## config.mk

```make
export PLATFORM = asap7
export DESIGN_NAME = alu_result_logger_flat
export DESIGN_NICKNAME = d
export VERILOG_FILES = /design/src/rtl/alu_result_logger_if.sv /design/src/rtl/alu_result_logger.sv /design/src/flat_wrapper.sv
export SDC_FILE = /design/constraint.sdc
export NUM_CORES = 1
export LEC_CHECK = 0
export ABC_AREA = 1
export BUFFER_PORTS_ARGS = -buffer_cell BUFx4_ASAP7_75t_R
export CAP_MARGIN = 10
export CORE_ASPECT_RATIO = 1.25
export CORE_MARGIN = 3
export CORE_UTILIZATION = 27
export CORNER = BC
export DETAILED_ROUTE_END_ITERATION = 10
export SYNTH_ARGS = -nofsm -noshare
export SYNTH_HDL_FRONTEND = slang
export SYNTH_SLANG_ARGS = --single-unit
```

## constraint.sdc

```tcl
# times in ps, capacitances in fF
create_clock -name clk -period 700 [get_ports clk]
set_input_delay 140 -clock clk [delete_from_list [all_inputs] [get_ports clk]]
set_output_delay 140 -clock clk [all_outputs]
set_load 2 [all_outputs]
```

## src/rtl/alu_result_logger_if.sv

```systemverilog
// Bundle between the ALU result side, the logger and the byte transmitter.
//   Capture side: cap_valid, in_sel, out_sel, cur_state, final1, final2, result
//   Byte side   : tx_data, tx_valid, tx_ready, tx_last
// Handshake: a byte transfers on a rising edge where tx_valid & tx_ready are
// both 1. Once tx_valid rises, tx_valid, tx_data and tx_last stay constant
// until that transfer happens (only reset may drop them). tx_ready may change
// freely and does not depend on tx_valid.
// modport slave  : the logger (consumes captures, produces bytes)
// modport master : the environment (produces captures, sinks bytes)
interface alu_result_logger_if;
  logic       cap_valid;
  logic [2:0] in_sel;
  logic [6:0] out_sel;
  logic [1:0] cur_state;
  logic [7:0] final1;
  logic [7:0] final2;
  logic [7:0] result;
  logic [7:0] tx_data;
  logic       tx_valid;
  logic       tx_ready;
  logic       tx_last;

  modport slave (
    input  cap_valid, in_sel, out_sel, cur_state, final1, final2, result,
    input  tx_ready,
    output tx_data, tx_valid, tx_last
  );

  modport master (
    output cap_valid, in_sel, out_sel, cur_state, final1, final2, result,
    output tx_ready,
    input  tx_data, tx_valid, tx_last
  );
endinterface

```

## src/rtl/alu_result_logger.sv

```systemverilog
// Captures completed ALU operations into a small FIFO and streams each one as
// a 4-byte record {header, final1, final2, result} over a valid/ready byte port.
// Header: [7:5] op index (3'b111 when out_sel is not one-hot), [4:3] cur_state,
// [2:0] in_sel.
// Ports:
//   clk, rst      clock, synchronous active-high reset
//   on            logger enable (gates new captures only)
//   bus           capture fields and tx byte port (alu_result_logger_if.slave)
//   fifo_count    records queued, not counting the one being sent
//   drop_cnt      saturating count of captures lost to a full FIFO
//   busy          a record is being sent or queued
//   dbg_state_o   current FSM state
module alu_result_logger #(
  parameter int DEPTH  = 4,
  parameter int DROP_W = 8
) (
  input  logic                     clk,
  input  logic                     rst,
  input  logic                     on,
  alu_result_logger_if.slave       bus,
  output logic [$clog2(DEPTH):0]   fifo_count,
  output logic [DROP_W-1:0]        drop_cnt,
  output logic                     busy,
  output logic [2:0]               dbg_state_o
);
  localparam int AW = $clog2(DEPTH);

  typedef enum logic [2:0] {S_IDLE, S_B0, S_B1, S_B2, S_B3} state_t;

  state_t            state_q, state_d;
  logic [31:0]       mem_q [DEPTH];
  logic [AW:0]       wr_ptr_q, rd_ptr_q;
  logic [31:0]       rec_q;
  logic [DROP_W-1:0] drop_q;

  logic [AW:0] count;
  logic        empty, full, hs, pop, cap, push, drop;
  logic [2:0]  op_idx, n_set;
  logic [7:0]  hdr;
  logic        tx_valid_s;

  // Op index of the single set out_sel bit; any other population maps to 7.
  always_comb begin
    op_idx = 3'b111;
    n_set  = 3'd0;
    for (int i = 0; i < 7; i++) begin
      if (bus.out_sel[i]) begin
        n_set  = n_set + 3'd1;
        op_idx = i[2:0];
      end
    end
    if (n_set != 3'd1) op_idx = 3'b111;
  end

  assign hdr   = {op_idx, bus.cur_state, bus.in_sel};
  assign count = wr_ptr_q - rd_ptr_q;
  assign empty = (count == '0);
  assign full  = (count == (AW + 1)'(DEPTH));
  assign hs    = tx_valid_s & bus.tx_ready;
  // Load the tx register from IDLE, or straight from B3 on its final
  // handshake so records go out back-to-back.
  assign pop   = !empty && ((state_q == S_IDLE) || ((state_q == S_B3) && hs));
  assign cap   = on & bus.cap_valid;
  // A full FIFO still accepts a capture when a pop frees a slot on the same edge.
  assign push  = cap & (!full | pop);
  assign drop  = cap & full & !pop;

  // FSM state register
  always_ff @(posedge clk) begin
    if (rst) state_q <= S_IDLE;
    else     state_q <= state_d;
  end

  // FSM next state
  always_comb begin
    state_d = state_q;
    case (state_q)
      S_IDLE:  if (!empty) state_d = S_B0;
      S_B0:    if (hs) state_d = S_B1;
      S_B1:    if (hs) state_d = S_B2;
      S_B2:    if (hs) state_d = S_B3;
      S_B3:    if (hs) state_d = empty ? S_IDLE : S_B0;
      default: state_d = S_IDLE;
    endcase
  end

  // FSM outputs
  always_comb begin
    tx_valid_s  = 1'b0;
    bus.tx_last = 1'b0;
    bus.tx_data = 8'h00;
    case (state_q)
      S_B0: begin tx_valid_s = 1'b1; bus.tx_data = rec_q[31:24]; end
      S_B1: begin tx_valid_s = 1'b1; bus.tx_data = rec_q[23:16]; end
      S_B2: begin tx_valid_s = 1'b1; bus.tx_data = rec_q[15:8];  end
      S_B3: begin tx_valid_s = 1'b1; bus.tx_data = rec_q[7:0]; bus.tx_last = 1'b1; end
      default: ;
    endcase
  end

  assign bus.tx_valid = tx_valid_s;

  // FIFO storage holds data only; validity is tracked by the pointers.
  always_ff @(posedge clk) begin
    if (push) mem_q[wr_ptr_q[AW-1:0]] <= {hdr, bus.final1, bus.final2, bus.result};
  end

  always_ff @(posedge clk) begin
    if (rst) begin
      wr_ptr_q <= '0;
      rd_ptr_q <= '0;
      rec_q    <= '0;
      drop_q   <= '0;
    end else begin
      if (push) wr_ptr_q <= wr_ptr_q + 1'b1;
      if (pop) begin
        rec_q    <= mem_q[rd_ptr_q[AW-1:0]];
        rd_ptr_q <= rd_ptr_q + 1'b1;
      end
      if (drop && (drop_q != '1)) drop_q <= drop_q + 1'b1;
    end
  end

  assign fifo_count  = count;
  assign drop_cnt    = drop_q;
  assign busy        = tx_valid_s | !empty;
  assign dbg_state_o = state_q;
endmodule
```

## src/flat_wrapper.sv

```systemverilog
// flat-port wrapper written by rule: the top's interface ports become plain ports
module alu_result_logger_flat 
#(
  parameter int DEPTH  = 4,
  parameter int DROP_W = 8
)
  (clk, rst, on, fifo_count, drop_cnt, busy, dbg_state_o, bus_cap_valid, bus_in_sel, bus_out_sel, bus_cur_state, bus_final1, bus_final2, bus_result, bus_tx_ready, bus_tx_data, bus_tx_valid, bus_tx_last);
  alu_result_logger_if bus_i ();
  input  logic clk;
  input  logic rst;
  input  logic on;
  output logic [$clog2(DEPTH):0] fifo_count;
  output logic [DROP_W-1:0] drop_cnt;
  output logic busy;
  output logic [2:0] dbg_state_o;
  input wire logic [$bits(bus_i.cap_valid)-1:0] bus_cap_valid;
  input wire logic [$bits(bus_i.in_sel)-1:0] bus_in_sel;
  input wire logic [$bits(bus_i.out_sel)-1:0] bus_out_sel;
  input wire logic [$bits(bus_i.cur_state)-1:0] bus_cur_state;
  input wire logic [$bits(bus_i.final1)-1:0] bus_final1;
  input wire logic [$bits(bus_i.final2)-1:0] bus_final2;
  input wire logic [$bits(bus_i.result)-1:0] bus_result;
  input wire logic [$bits(bus_i.tx_ready)-1:0] bus_tx_ready;
  output wire logic [$bits(bus_i.tx_data)-1:0] bus_tx_data;
  output wire logic [$bits(bus_i.tx_valid)-1:0] bus_tx_valid;
  output wire logic [$bits(bus_i.tx_last)-1:0] bus_tx_last;
  assign bus_i.cap_valid = bus_cap_valid;
  assign bus_i.in_sel = bus_in_sel;
  assign bus_i.out_sel = bus_out_sel;
  assign bus_i.cur_state = bus_cur_state;
  assign bus_i.final1 = bus_final1;
  assign bus_i.final2 = bus_final2;
  assign bus_i.result = bus_result;
  assign bus_i.tx_ready = bus_tx_ready;
  assign bus_tx_data = bus_i.tx_data;
  assign bus_tx_valid = bus_i.tx_valid;
  assign bus_tx_last = bus_i.tx_last;
  alu_result_logger #(.DEPTH(DEPTH), .DROP_W(DROP_W)) u_core (.clk(clk), .rst(rst), .on(on), .bus(bus_i), .fifo_count(fifo_count), .drop_cnt(drop_cnt), .busy(busy), .dbg_state_o(dbg_state_o));
endmodule
```

## asap7_excerpts/config.mk

```make
# From asap7/config.mk (excerpt)
# The design's config.mk overrides what is set with ?=.
export DONT_USE_CELLS          = *x1p*_ASAP7* *xp*_ASAP7*
export DONT_USE_CELLS          += SDF* ICG*
export IO_PLACER_H             ?= M4
export IO_PLACER_V             ?= M5
export MIN_ROUTING_LAYER       ?= M2
export MIN_CLK_ROUTING_LAYER   ?= M4
export MAX_ROUTING_LAYER       ?= M7
```

## asap7_excerpts/tech.lef

```lef
# From asap7/lef/asap7_tech_1x_201209.lef (excerpt)
LAYER M1
  TYPE ROUTING ;
  DIRECTION VERTICAL ;
  PITCH 0.036 ;
  WIDTH 0.018 ;
END M1
LAYER M2
  TYPE ROUTING ;
  DIRECTION HORIZONTAL ;
  WIDTH 0.018 ;
  PITCH 0.045 0.036 ;
END M2
LAYER M3
  TYPE ROUTING ;
  DIRECTION VERTICAL ;
  PITCH 0.036 ;
  WIDTH 0.018 ;
END M3
LAYER M4
  TYPE ROUTING ;
  DIRECTION HORIZONTAL ;
  PITCH 0.048 ;
  WIDTH 0.024 ;
END M4
LAYER M5
  TYPE ROUTING ;
  DIRECTION VERTICAL ;
  PITCH 0.048 ;
  WIDTH 0.024 ;
END M5
LAYER M6
  TYPE ROUTING ;
  DIRECTION HORIZONTAL ;
  PITCH 0.064 ;
  WIDTH 0.032 ;
END M6
LAYER M7
  TYPE ROUTING ;
  DIRECTION VERTICAL ;
  PITCH 0.064 ;
  WIDTH 0.032 ;
  TYPE ROUTING ;
  DIRECTION VERTICAL ;
END M7
# From asap7/lef/asap7sc7p5t_28_R_1x_220121a.lef (excerpt)
SITE asap7sc7p5t
  CLASS CORE ;
  SIZE 0.054 BY 0.270 ;
END asap7sc7p5t
```

## asap7_excerpts/setRC.tcl

```tcl
# From asap7/setRC.tcl (excerpt)
# kohm/um and fF/um, for estimates until the routed wires are extracted.
set_layer_rc -layer M2 -resistance 4.62311E-02 -capacitance 1.84542E-01
set_layer_rc -layer M3 -resistance 3.63251E-02 -capacitance 1.53955E-01
set_layer_rc -layer M4 -resistance 2.03083E-02 -capacitance 1.89434E-01
set_layer_rc -layer M5 -resistance 1.93005E-02 -capacitance 1.71593E-01
set_layer_rc -layer M6 -resistance 1.18619E-02 -capacitance 1.76146E-01
set_layer_rc -layer M7 -resistance 1.25311E-02 -capacitance 1.47030E-01
set_wire_rc -signal -resistance 3.23151E-02 -capacitance 1.73323E-01
set_wire_rc -clock -resistance 5.13971E-02 -capacitance 1.44549E-01
```

## asap7_excerpts/cells.lib

```liberty
/* An excerpt, not the whole library; the values are those that the flow read. It holds, for a
   selection of cell families, the type with the most instances after synthesis (run 1). Some cells
   of the worst setup path after layout (run 1) are included. Some of that path's arcs have their
   delay table, with only the index points near the path's slews and loads. Further tables are
   examples, with their first few index points only. Units and nominal conditions, the same in each
   file, are given once. Other cells, attributes and tables are omitted. */
/* asap7/lib/NLDM/asap7sc7p5t_INVBUF_RVT_FF_nldm_220122.lib.gz */
library (asap7sc7p5t_INVBUF_RVT_FF_nldm_211120) {
  delay_model : table_lookup;
  capacitive_load_unit (1,ff);
  leakage_power_unit : "1pW";
  time_unit : "1ps";
  voltage_unit : "1V";
  input_threshold_pct_fall : 50;
  input_threshold_pct_rise : 50;
  nom_temperature : 0;
  nom_voltage : 0.77;
  output_threshold_pct_fall : 50;
  output_threshold_pct_rise : 50;
  slew_lower_threshold_pct_fall : 10;
  slew_lower_threshold_pct_rise : 10;
  slew_upper_threshold_pct_fall : 90;
  slew_upper_threshold_pct_rise : 90;
  operating_conditions (PVT_0P77V_0C) {
    process : 1;
    temperature : 0;
    voltage : 0.77;
  }
  lu_table_template (delay_template_7x7_x1) {
    variable_1 : input_net_transition;
    variable_2 : total_output_net_capacitance;
  }
  cell (BUFx6f_ASAP7_75t_R) {
    area : 0.1458;
    pin (Y) {
      direction : output;
      function : "A";
      timing () {
        related_pin : "A";
        timing_sense : positive_unate;
        timing_type : combinational;
        cell_rise (delay_template_7x7_x1) {
          index_1 ("10, 20, 40");
          index_2 ("92.16, 184.32");
          values ( \
            "54.0266, 95.4381", \
            "56.5456, 97.9057", \
            "60.216, 101.649" \
          );
        }
      }
    }
    pin (A) {
      direction : input;
      capacitance : 1.33316;
    }
  }
  cell (INVx1_ASAP7_75t_R) {
    area : 0.04374;
    leakage_power () {
      value : 32.6162;
    }
    pin (Y) {
      direction : output;
      function : "!A";
      timing () {
        related_pin : "A";
        timing_sense : negative_unate;
        timing_type : combinational;
        cell_fall (delay_template_7x7_x1) {
          index_1 ("20, 40, 80");
          index_2 ("2.88, 5.76");
          values ( \
            "14.3589, 21.2492", \
            "18.6943, 27.2499", \
            "24.021, 35.6269" \
          );
        }
      }
    }
    pin (A) {
      direction : input;
      capacitance : 0.683716;
    }
  }
}
/* asap7/lib/NLDM/asap7sc7p5t_SIMPLE_RVT_FF_nldm_211120.lib.gz */
library (asap7sc7p5t_SIMPLE_RVT_FF_nldm_250407) {
  lu_table_template (delay_template_7x7) {
    variable_1 : input_net_transition;
    variable_2 : total_output_net_capacitance;
  }
  cell (NAND2x1_ASAP7_75t_R) {
    area : 0.08748;
    cell_leakage_power : 73.0228;
    leakage_power () {
      value : 73.0228;
    }
    pin (Y) {
      direction : output;
      function : "(!A) + (!B)";
      timing () {
        related_pin : "B";
        timing_sense : negative_unate;
        timing_type : combinational;
        cell_fall (delay_template_7x7) {
          index_1 ("80, 160, 320");
          index_2 ("0.72, 1.44, 2.88");
          values ( \
            "10.4924, 14.7092, 21.5665", \
            "11.2839, 16.9624, 26.0131", \
            "10.0819, 17.6799, 29.8127" \
          );
        }
      }
    }
    pin (A) {
      direction : input;
      capacitance : 1.07898;
    }
    pin (B) {
      direction : input;
      capacitance : 1.08055;
    }
  }
  cell (OR3x1_ASAP7_75t_R) {
    area : 0.08748;
    cell_leakage_power : 72.8067;
    leakage_power () {
      value : 72.8067;
    }
    pin (Y) {
      direction : output;
      function : "(A) + (B) + (C)";
    }
    pin (A) {
      direction : input;
      capacitance : 0.653695;
    }
    pin (B) {
      direction : input;
      capacitance : 0.613187;
    }
    pin (C) {
      direction : input;
      capacitance : 0.646268;
    }
  }
  cell (XOR2x2_ASAP7_75t_R) {
    area : 0.16038;
    pin (Y) {
      direction : output;
      function : "(A * !B) + (!A * B)";
      timing () {
        related_pin : "B";
        timing_sense : non_unate;
        timing_type : combinational;
        cell_rise (delay_template_7x7) {
          index_1 ("20, 40");
          index_2 ("1.44, 2.88");
          values ( \
            "28.3523, 30.9757", \
            "32.7811, 35.3928" \
          );
        }
      }
    }
    pin (A) {
      direction : input;
      capacitance : 0.995826;
    }
    pin (B) {
      direction : input;
      capacitance : 1.08174;
    }
  }
}
/* asap7/lib/NLDM/asap7sc7p5t_SEQ_RVT_FF_nldm_220123.lib */
library (asap7sc7p5t_SEQ_RVT_FF_nldm_220123) {
  lu_table_template (delay_template_7x7) {
    variable_1 : input_net_transition;
    variable_2 : total_output_net_capacitance;
  }
  power_lut_template (passive_power_template_7x1) {
    variable_1 : input_transition_time;
  }
  cell (DFFHQNx1_ASAP7_75t_R) {
    area : 0.2916;
    leakage_power () {
      value : 150.698;
    }
    pin (QN) {
      direction : output;
      function : "IQN";
      timing () {
        related_pin : "CLK";
        timing_sense : non_unate;
        timing_type : rising_edge;
        cell_rise (delay_template_7x7) {
          index_1 ("5, 10, 20");
          index_2 ("2.88, 5.76");
          values ( \
            "42.5329, 51.6495", \
            "44.0722, 53.2093", \
            "46.6707, 55.7888" \
          );
        }
      }
    }
    pin (CLK) {
      direction : input;
      capacitance : 0.52201;
      internal_power () {
        when : "(!D * !QN)";
        fall_power (passive_power_template_7x1) {
          index_1 ("5, 10");
          values ( \
            "0.729938, 0.724046" \
          );
        }
      }
    }
    pin (D) {
      direction : input;
      capacitance : 0.62135;
    }
    ff (IQN,IQNN) {
      clocked_on : "CLK";
      next_state : "!D";
    }
  }
}
```

After elaboration in Yosys (flattened, before gate mapping)
Memories as Yosys holds them, arrays and structs flattened. A register that Yosys moved wholly into a read port is not among the register bits. Index checks and enable logic that the tools add are counted.

Flip-flop bits (word level): 17. Memory bits (writable): 128. Bits of input ports: 41. Output and inout port bits: 25. Word-level logic and storage cells: 72. Memories kept: 1.

Add/sub/neg operators: 10. Eq/ne operators: 12. Mux-type cells: 27. Bitwise logic cells: 7. Reduce and logical (&&, ||, !) cells: 11.

Memories: u_core.mem_q (depth 4, bits a word 32, rd ports 1, clocked after memory_dff 1, wr ports 1, line alu_result_logger.sv:31) `logic [31:0] mem_q [DEPTH];`.

Operator list (count): 2-to-1 mux 3 bit (19); one-hot mux 8 bit (4 select lines) (1); adder 3 x 1 -> 3 bit (second input constant) (7); one-hot mux 3 bit (5 select lines) (1); adder 8 x 1 -> 8 bit (second input constant) (1); inequality test 2 x 1 -> 1 bit (second input constant) (4); inequality test 8 bit (second input constant) (1); == test 3 x 2 -> 1 bit (second input constant) (2); == test 3 bit (second input constant) (2); zero test 3 bit (2); 2-to-1 mux 1 bit (6); AND 1 bit (5); AND reduction 5 bit (1); OR reduction 4 bit (1); == test 3 x 1 -> 1 bit (second input constant) (1); logical AND 1 bit (3); zero test 1 bit (3); inequality test 3 x 1 -> 1 bit (second input constant) (1); subtractor 3 bit (1); adder 1 x 1 -> 2 bit (second input constant) (1); inequality test 2 bit (second input constant) (1); bitwise OR 1 bit (2); logical OR 1 bit (1).

Logic depth before layout (Yosys ltp)
Gate-level depths: netlist (run 1).

Depth after elaboration: 15. Gate-level depth with buffers: 13. Depth with buffers taken out: 10.

Worst setup path after synthesis (run 1)
OpenSTA, ideal clock, no wires.

Kind: reg-to-output. Start point: register u_core.rd_ptr_q[0]. End point: output port busy. Arrival: 244.6 ps. Data required time: 560.0 ps. Setup slack: 315.4 ps. Stages on the path, launching flop included: 10. Path buffers: 2. Path through: DFFHQNx1 BUFx3 INVx1 BUFx2 NAND2x1 FAx1 XOR2x2 XOR2x2 NAND2x1 OR2x2.

Longest elaborated chain between the ends: 4.

Ends and longest elaborated chain: start: declaration (line alu_result_logger.sv:32) `logic [AW:0] wr_ptr_q, rd_ptr_q;`; start signal: assignment (line alu_result_logger.sv:118) `rd_ptr_q <= rd_ptr_q + 1'b1;`; subtractor 3 bit (line alu_result_logger.sv:56) `assign count = wr_ptr_q - rd_ptr_q;`; zero test 3 bit (line alu_result_logger.sv:57) `assign empty = (count == '0);`; zero test 1 bit (line alu_result_logger.sv:126) `assign busy = tx_valid_s | !empty;`; bitwise OR 1 bit (line alu_result_logger.sv:126); end: declaration (line flat_wrapper.sv:14) `output logic busy;`.

No other way between the ends.

Worst setup path after layout (run 1)
Start point: register u_core.wr_ptr_q[1]. End point: memory u_core.mem_q[3][10].

Longest elaborated chain between the ends: 8. Elaborated cells on any way between the ends: 10. Classes of those cells: add/sub: 1; eq/ne: 1; mux: 2; bitwise: 2; reduce/logical: 4.

Ends and longest elaborated chain: start: declaration (line alu_result_logger.sv:32); start signal: assignment (line alu_result_logger.sv:115) `if (push) wr_ptr_q <= wr_ptr_q + 1'b1;`; subtractor 3 bit (line alu_result_logger.sv:56); zero test 3 bit (line alu_result_logger.sv:57); zero test 1 bit (line alu_result_logger.sv:62) `assign pop = !empty && ((state_q == S_IDLE) || ((state_q == S_B3) && hs));`; logical AND 1 bit (line alu_result_logger.sv:62); bitwise OR 1 bit (line alu_result_logger.sv:65) `assign push = cap & (!full | pop);`; AND 1 bit (line alu_result_logger.sv:65); 2-to-1 mux 1 bit (line alu_result_logger.sv:105) `if (push) mem_q[wr_ptr_q[AW-1:0]] <= {hdr, bus.final1, bus.final2, bus.result};`; 2-to-1 mux 1 bit (not written as such) (line alu_result_logger.sv:105); end: declaration (line alu_result_logger.sv:31).

Several ways; a longest one is shown, not always the timed one.

The excerpt's cells in the synthesized netlist (run 1)
Cells by type: NAND2x1 (count 223, area of all instances 19.508 um2); DFFHQNx1 (count 177, area of all instances 51.613 um2); INVx1 (count 158, area of all instances 6.911 um2); OR3x1 (count 116, area of all instances 10.148 um2); XOR2x2 (count 15, area of all instances 2.406 um2); BUFx6f (count 4, area of all instances 0.583 um2); other types (23) (count 438, area of all instances 45.781 um2); total (count 1131, area of all instances 136.950 um2).

Slew, load and delay along the final worst setup path (run 1)
With extracted wires. A load is pins plus wire; the timer also models wire resistance, so a delay can differ from the table's value at that load.

Kind: reg-to-reg. Launch clock arrival: 59.7 ps.

Arc by arc: DFFHQNx1 (timing arc CLK to QN, transitions rise to rise, wire delay to the input 0.0 ps, input transition 10.7 ps, load capacitance 4.75 fF, cell delay 50.0 ps); INVx1 (timing arc A to Y, transitions rise to fall, wire delay to the input 0.2 ps, input transition 37.8 ps, load capacitance 4.70 fF, cell delay 23.4 ps); FAx1 (timing arc B to CON, transitions fall to rise, wire delay to the input 0.2 ps, input transition 32.3 ps, load capacitance 1.13 fF, cell delay 24.9 ps); XOR2x2 (timing arc B to Y, transitions rise to rise, wire delay to the input 0.1 ps, input transition 35.6 ps, load capacitance 2.21 fF, cell delay 33.1 ps); XOR2x2 (timing arc A to Y, transitions rise to fall, wire delay to the input 0.2 ps, input transition 11.7 ps, load capacitance 5.35 fF, cell delay 26.8 ps); OAI21x1 (timing arc A1 to Y, transitions fall to rise, wire delay to the input 0.3 ps, input transition 18.9 ps, load capacitance 1.41 fF, cell delay 13.5 ps); BUFx6f (timing arc A to Y, transitions rise to rise, wire delay to the input 0.1 ps, input transition 16.4 ps, load capacitance 115.34 fF, cell delay 36.1 ps); INVx3 (timing arc A to Y, transitions rise to fall, wire delay to the input 83.5 ps, input transition 279.0 ps, load capacitance 53.95 fF, cell delay 102.3 ps); NAND2x2 (timing arc B to Y, transitions fall to rise, wire delay to the input 17.4 ps, input transition 170.1 ps, load capacitance 47.00 fF, cell delay 118.1 ps); NAND2x1 (timing arc B to Y, transitions rise to fall, wire delay to the input 12.8 ps, input transition 181.6 ps, load capacitance 1.19 fF, cell delay 15.0 ps); NAND2x1 (timing arc A to Y, transitions fall to rise, wire delay to the input 0.1 ps, input transition 30.7 ps, load capacitance 0.66 fF, cell delay 14.3 ps).

Arrival: 632.2 ps. Data required time: 747.7 ps. Setup slack: 115.5 ps.

==> results of run 1 <==
power breakdown:
part / internal, uW / total [uW] / switching (uW)
Sequential: 625 / 691 / 65.6
Combinational: 277 / 692 / 415
Clock: 265 / 428 / 163
Total: 1170 / 1810 / 643
through the flow:
step | util, % | hold WS, ps | std cells | total power [uW] | area [sq um]
floorplan | - | 35.4 | 1131 | 1310 | 137
global placement | 28.7 | 36.4 | 1310 | 1390 | 143
CTS | 30.1 | 37.4 | 1342 | 1820 | 150
global route | 30.1 | 38.4 | 1342 | 1870 | 150
detailed placement | 28.7 | 37.0 | 1310 | 1400 | 143
finish | 30.1 | 37.5 | 1342 | 1810 | 150
kinds of logic after synthesis:
group,count (synthesis),synth area share [%]
buf+inv,235,9.76
flops,177,37.7
xor+xnor,15,1.76
simple gates,394,26.0
compound gates,308,24.6
fa+ha+maj,2,0.245
critical path, delay by kind of cell (launching register included):
kind | cells | cell delay [ps]
compound gates | 1 | 14
xor+xnor | 2 | 60
simple gates | 3 | 147
fa+ha+maj | 1 | 25
buf+inv | 3 | 162
flops | 1 | 50
cell usage in the layout, fill, tap and decap left out, types with 5 or more instances in the layout:
| cell type | count |
|---|---|
| AO21x1 | 104 |
| AO22x1 | 32 |
| AOI21x1 | 78 |
| AOI22x1 | 5 |
| BUFx16f | 16 |
| BUFx4 | 65 |
| DFFHQNx1 | 177 |
| INVx1 | 158 |
| INVx3 | 7 |
| NAND2x1 | 223 |
| NAND3x1 | 10 |
| NOR2x1 | 29 |
| OA21x2 | 8 |
| OAI21x1 | 77 |
| OR3x1 | 116 |
| XOR2x2 | 15 |
sequential cells by signal, summed over array words and instances (netlist names):
name and cells:
u_core.dbg_state_o 3, u_core.drop_cnt 8, u_core.mem_q 128, u_core.rd_ptr_q 3, u_core.rec_q 32, u_core.wr_ptr_q 3
worst max path at each step:
stage / end / depth (start not counted)
2_1_floorplan: busy / 9
3_3_place_gp: u_core.mem_q[3][16] / 10
3_5_place_dp: u_core.mem_q[3][15] / 10
4_1_cts: u_core.mem_q[2][2] / 10
5_1_grt: u_core.mem_q[2][2] / 10
6_report: u_core.mem_q[3][10] / 10
per-layer routing:
metal  global-route usage (%)  vias up
M1                          -     3680
M2                       9.91     4930
M3                       8.59      293
M4                       1.40       51
M5                       1.48        0
M6                          0        0
M7                          0        -
synthesized netlist by cell type, types with 2 or more instances:
cell,instances,share of area (%)
AND2x2,2,0.13
AND3x1,4,0.26
AO21x1,104,6.6
AO22x1,32,3.1
AOI21x1,78,6.6
AOI221x1,3,0.45
AOI22x1,5,0.53
BUFx2,50,2.7
BUFx3,12,0.77
BUFx4f,9,0.77
BUFx6f,4,0.43
DFFHQNx1,177,38
INVx1,158,5.0
NAND2x1,223,14
NAND2x2,3,0.32
NAND3x1,10,1.2
NOR2x1,29,1.9
NOR3x1,2,0.23
OA21x2,8,0.60
OAI21x1,77,6.6
OR2x2,4,0.26
OR3x1,116,7.4
XOR2x2,15,1.8
layout make-up:
cell class	count	area [sq um]	share of cell area [%]
clock buffer	25	6.50	4.33
multi-input combinational	719	72.0	47.9
inverter	160	7.04	4.69
timing repair buffer	70	7.13	4.75
sequential	177	51.6	34.4
clock inverter	7	0.539	0.359
tap	184	5.37	3.57
==> flow_summary.ini, run 1 <==
[logic_synthesis]
synth_nets = 1173
synth-seq-area-share_pct = 37.7
synthFlopType = DFFHQNx1
async_reset_ff_share_pct = 0
syn_inst = 1131
synth_area_sq_um = 137
yosysWarnings = 1
ys_seq_elements = 177
ys_types = 29
syn_avg_cell_area_sq_um = 0.121

[routing]
drt_pre_antenna_iters = 4
num_vias = 8954
via_per_inst = 6.67
routed_wl_um = 2960
m3_length_um = 1410
initialDrtViolationCount = 195
top_layer_used = M5
drc = 0
wl_per_cell_um = 2.21
ant_nets = 0
m4_wirelength_um = 211
drt-m2-wl_um = 1220

[layout]
drive_gt1_share_pct = 12.0
area_growth_pct = 9.65
nets = 1187
num-fill-cells = 2301
n_antenna_cell = 0

[setup_path]
end_kind = register
cp_max_fo = 132
reg2reg_slack_ps = 115
cp_data_arrival_time_ps = 632
max_stage_delay_ps = 118
startpoint_type = register
rr_startpoint = u_core.wr_ptr_q[1]
timing.rr.end = u_core.mem_q[3][10]
worstSetupStartpoint = u_core.wr_ptr_q[1]
critPathSlowestCell = NAND2x2
crit_required_ps = 748
path_cells = INVx1, FAx1, XOR2x2, XOR2x2, OAI21x1, BUFx6f, INVx3, NAND2x2, NAND2x1, NAND2x1
reg2reg_depth = 10
crit_type = reg2reg

[job]
drv_cap = 0

[sta]
timing.final.crit_period_ps = 585
post-route-period-util_pct = 83.5
fin_ws_ps = 115
clock.fmax_mhz = 1710
final_hold_viol_count = 0
report.final.setup_viol = 0
slew_viol_final = 0
slew_headroom_pct = 5.51
fin_worst_skew_ps = 6.42
setup_tns_ps = 0
worstMarginPinSlew_ps = 302
grt_setup_unrepaired = no

[place]
io_buffers = 65
gp_congestion = 0.528
hpwl_um = 1930
preCtsSetupSlack_ps = 172

[cts]
cts_tree = done
cts_setup_buffers = 0
cts.repair.resized = 0
cts_hold_buf = 0
h-tree-depth = 4
cts-root-buf = BUFx8
cts.sinks = 177
path_clk_slew_ps = 11
clk_path_buf_depth = 2
clkLatencyLatePin_ps = 61
cts_made_buffers = 17

[global_route]
grt_use_total_pct = 4.39
gr-total-overflow = 0
grt_max_degree = 133
grt_pass1_vias = 8362
grt_pass1_wl_um = 4560

[status]
outcome = complete, no violations

[power_and_ir_drop]
ir_worst_vdd_uv = 4840
cellLeakagePower_uw = 0.0886
power_density_nw_per_um2 = 12100

[hold_path]
hold_end = u_core.drop_cnt[7]
hold_depth = 1
hp-start = u_core.drop_cnt[7]
hold_path.class = reg2reg

[die]
start_util_pct = 27.4
row_count = 92
die_y_um = 31.2
die-area_sq_um = 815
io_pins = 66
die_w_um = 26.1
coreArea_sq_um = 499
(Power assumes the default switching activity.)
==> run 2: changes to the inputs <==
==> constraint.sdc (replaced) <==
# times in ps, capacitances in fF
create_clock -name clk -period 510 [get_ports clk]
set_input_delay 102 -clock clk [delete_from_list [all_inputs] [get_ports clk]]
set_output_delay 102 -clock clk [all_outputs]
set_load 2 [all_outputs]
==> flow_summary.ini, run 2 (synthesis results as in run 1) <==
[place]
hpwl_um = 1940
place_inst = 1311
io_buffers = 65
gp_congestion = 0.528

[sta]
post-route-period-util_pct = 82.8
fin_worst_skew_ps = 7.92
report.final.setup_viol = 0
grt_setup_unrepaired = no
slew_viol_final = 0
slew_headroom_pct = 30.4
clock.fmax_mhz = 2370
setup_tns_ps = 0
worstMarginPinSlew_ps = 223
timing.final.crit_period_ps = 422
final_hold_viol_count = 0

[setup_path]
max_stage_delay_ps = 38
cp_max_fo = 36
cp_data_arrival_time_ps = 320
crit_type = reg2out
end_kind = primary output
critPathSlowestCell = BUFx3
startpoint_type = register
path_cells = BUFx3, INVx1, NAND2x1, FAx1, XOR2x2, XOR2x2, NAND2x1, OR2x2, BUFx4
crit_buf_inv = 3
cp_top_family = buffers and inverters
crit_required_ps = 408

[cts]
h-tree-depth = 4
cts.sinks = 177
clk_path_buf_depth = 2
path_clk_slew_ps = 11
cts_made_buffers = 17
cts_tree = done
cts_setup_buffers = 0
cts-root-buf = BUFx8
clkLatencyLatePin_ps = 63
cts_hold_buf = 0
cts.repair.resized = 0

[global_route]
grt_pass1_wl_um = 4540
grt_use_total_pct = 4.42
grt_pass1_vias = 8267
gr-total-overflow = 0
grt_max_degree = 132

[routing]
num_vias = 8913
m4_wirelength_um = 231
ant_nets = 0
drt_pre_antenna_iters = 4
initialDrtViolationCount = 125
m3_length_um = 1440
drc = 0
wl_per_cell_um = 2.20
routed_wl_um = 2960
drt-m2-wl_um = 1190
via_per_inst = 6.63

[layout]
fin_util_pct = 30.3
n_antenna_cell = 0
drive_gt1_share_pct = 12.2
layout_commonest_cell = NAND2x1
largest_reg_flops = 128
nets = 1189
final_cells = 1344
area_growth_pct = 10.4
mostFrequentLayoutCells = 223 x NAND2x1, 177 x DFFHQNx1, 158 x INVx1

[die]
start_util_pct = 27.4
die_w_um = 26.1
io_pins = 66
coreArea_sq_um = 499
die_y_um = 31.2
row_count = 92
die-area_sq_um = 815

[power_and_ir_drop]
power_density_nw_per_um2 = 16800
total_power_uw = 2540
ir_worst_vdd_uv = 5620
cellLeakagePower_uw = 0.0900

[hold_path]
hold_path.class = reg2reg

[job]
drv_cap = 0

[status]
outcome = complete, no violations
[run 2: cell count changes in the layout (fill, tap and decap cells not counted), sizes merged]
cell	delta
INV	+5
BUF	-3
[run 2: where the power goes]
group	leakage (uW)	internal [uW]	switching, uW
registers	0.0282	858	90.2
clock network	0.00759	393	245
logic	0.0542	380	571
total	0.0900	1630	906
[run 2: worst paths after layout]
check / endpoint / depth (start not counted) / slack [ps] / start
max: busy / 9 / 88 / u_core.rd_ptr_q[0]
min: u_core.drop_cnt[7] / 1 / 37 / u_core.drop_cnt[7]
max reg2reg: u_core.mem_q[1][7] / 11 / 98 / u_core.rd_ptr_q[0]
min reg2reg: u_core.drop_cnt[7] / 1 / 37 / u_core.drop_cnt[7]
[run 2: layout make-up]
| cell class | instances | area, sq um |
|---|---|---|
| clock buffers | 20 | 6.62 |
| multi-input cells | 719 | 72.0 |
| well taps | 184 | 5.37 |
| fillers | 2325 | 348 |
| inverters | 160 | 7.04 |
| flip-flops and latches | 177 | 51.6 |
| repair buffers | 72 | 7.54 |
| clock inverters | 12 | 1.11 |
[run 2: per-layer routing]
| layer | up-vias | global-route usage [%] | share of wire (%) |
|---|---|---|---|
| M5 | 0 | 1.49 | 3.4 |
| M7 | - | 0 | 0 |
| M4 | 49 | 1.45 | 7.8 |
| M3 | 315 | 8.79 | 49 |
| M2 | 4865 | 9.73 | 40 |
| M1 | 3684 | - | - |
| M6 | 0 | 0 | 0 |
[run 2: per-stage QoR]
stage | cell area (sq um) | setup WS [ps] | hold WS, ps
4_1_cts | 151 | 84.8 | 36.7
3_3_place_gp | 143 | 97.8 | 36.2
6_report | 151 | 87.6 | 36.7
2_1_floorplan | 137 | 163 | 35.4
3_5_place_dp | 143 | 98.5 | 36.5
5_1_grt | 151 | 74.3 | 38.0
==> run 3: changes to the inputs <==
==> constraint.sdc (replaced) <==
# times in ps, capacitances in fF
create_clock -name clk -period 400 [get_ports clk]
set_input_delay 80 -clock clk [delete_from_list [all_inputs] [get_ports clk]]
set_output_delay 80 -clock clk [all_outputs]
set_load 2 [all_outputs]
==> flow_summary.ini, run 3 (synthesis results as in run 1) <==
[status]
outcome = complete, no violations

[sta]
report.final.setup_viol = 0
post-route-period-util_pct = 93.0
slew_viol_final = 0
final_hold_viol_count = 0
setup_tns_ps = 0
worstMarginPinSlew_ps = 224
timing.final.crit_period_ps = 372
slew_headroom_pct = 30.0
clock.fmax_mhz = 2690
grt_setup_unrepaired = no
fin_worst_skew_ps = 6.15

[cts]
cts.sinks = 177
path_clk_slew_ps = 10
cts.repair.resized = 0
cts_made_buffers = 17
clkLatencyLatePin_ps = 62
h-tree-depth = 4
cts_hold_buf = 0
clk_path_buf_depth = 2
cts_setup_buffers = 0
cts_tree = done
cts-root-buf = BUFx8

[setup_path]
cp_max_fo = 9
crit_required_ps = 320
cp_data_arrival_time_ps = 292
end_kind = primary output
startpoint_type = register
crit_type = reg2out

[routing]
drt-m2-wl_um = 1230
initialDrtViolationCount = 140
via_per_inst = 6.66
ant_nets = 0
wl_per_cell_um = 2.29
drc = 0
drt_pre_antenna_iters = 4
m3_length_um = 1510
routed_wl_um = 3090
num_vias = 8993
m4_wirelength_um = 246

[place]
placed_area_sq_um = 144
place_inst = 1318
gp_congestion = 0.537
hpwl_um = 2010
io_buffers = 65

[power_and_ir_drop]
cellLeakagePower_uw = 0.0900
switching_share_pct = 35.5
total_power_uw = 3200
power_frac_clock_pct = 24.1
p_switching_uw = 1140
internal-power_uw = 2060
ir_worst_vdd_uv = 5460
p_comb_share_pct = 38.1
power_density_nw_per_um2 = 21100
seq_power_share_pct = 37.8

[global_route]
grt_max_degree = 132
busiest_layer = M2
grt.m2_usage_pct = 10.3
grt_pass1_vias = 8422
grt_use_total_pct = 4.61
grt_pass1_wl_um = 4690
gr-total-overflow = 0
use_m3_pct = 9.20
grt_use_m4_pct = 1.37

[layout]
fin_util_pct = 30.3
num-fill-cells = 2278
layout_commonest_cell = NAND2x1
final_area_sq_um = 151
n_antenna_cell = 0
final_cells = 1350
mostFrequentLayoutCells = 223 x NAND2x1, 177 x DFFHQNx1, 158 x INVx1
nets = 1195
largest_reg_flops = 128
area_growth_pct = 10.4
drive_gt1_share_pct = 12.6

[die]
die-area_sq_um = 815
coreArea_sq_um = 499
row_count = 92
start_util_pct = 27.4
die_y_um = 31.2
io_pins = 66
die_w_um = 26.1

[job]
drv_cap = 0

[hold_path]
hold_path.class = reg2reg
[run 3: cell count changes in the layout (fill, tap and decap cells not counted), sizes merged]
cell / before / now
INV: 172 / 166
BUF: 92 / 104
[run 3: through the flow]
stage | setup slack (ps) | hold WS (ps)
finish | 28.1 | 36.6
floorplan | 75.4 | 35.4
CTS | 29.4 | 36.7
global route | 16.5 | 38.5
global placement | 71.0 | 36.3
detailed placement | 69.2 | 36.5
[run 3: path summary, 6_finish.rpt]
path | to | slack [ps] | cells past startpoint | start
setup / recovery | busy | 28 | 7 | u_core.wr_ptr_q[1]
hold / removal | u_core.drop_cnt[7] | 37 | 1 | u_core.drop_cnt[7]
setup reg to reg | u_core.mem_q[1][19] | 56 | 8 | u_core.wr_ptr_q[1]
hold reg to reg | u_core.drop_cnt[7] | 37 | 1 | u_core.drop_cnt[7]
[run 3: area by class of cell]
cell class	count	area [sq um]	share of cell area, %
Inverter	160	7.04	4.66
Clock inverter	6	0.467	0.309
Sequential cell	177	51.6	34.1
Clock buffer	26	6.82	4.51
Tap cell	184	5.37	3.55
Timing Repair Buffer	78	7.95	5.25
Multi-Input combinational cell	719	72.0	47.6
[run 3: power groups by stage]
stage | combinational, uW | clock, uW | sequential (uW)
2_1_floorplan | 1080 | 0 | 1220
3_3_place_gp | 1210 | 0 | 1230
3_5_place_dp | 1220 | 0 | 1230
4_1_cts | 1220 | 780 | 1210
5_1_grt | 1280 | 803 | 1220
6_report | 1220 | 771 | 1210
[run 3: worst max-delay path, stage by stage (launching register included)]
cell      delay (ps)
DFFHQNx1          50
INVx1             24
FAx1              26
XOR2x2            33
XOR2x2            31
NAND2x1           24
OR2x2             24
BUFx4             19
[run 3: metal layers]
metal | vias to the layer above | share of wire (%)
M2 | 4894 | 40
M1 | 3696 | -
M7 | - | 0
M3 | 355 | 49
M4 | 48 | 8.0
M6 | 0 | 0
M5 | 0 | 3.1
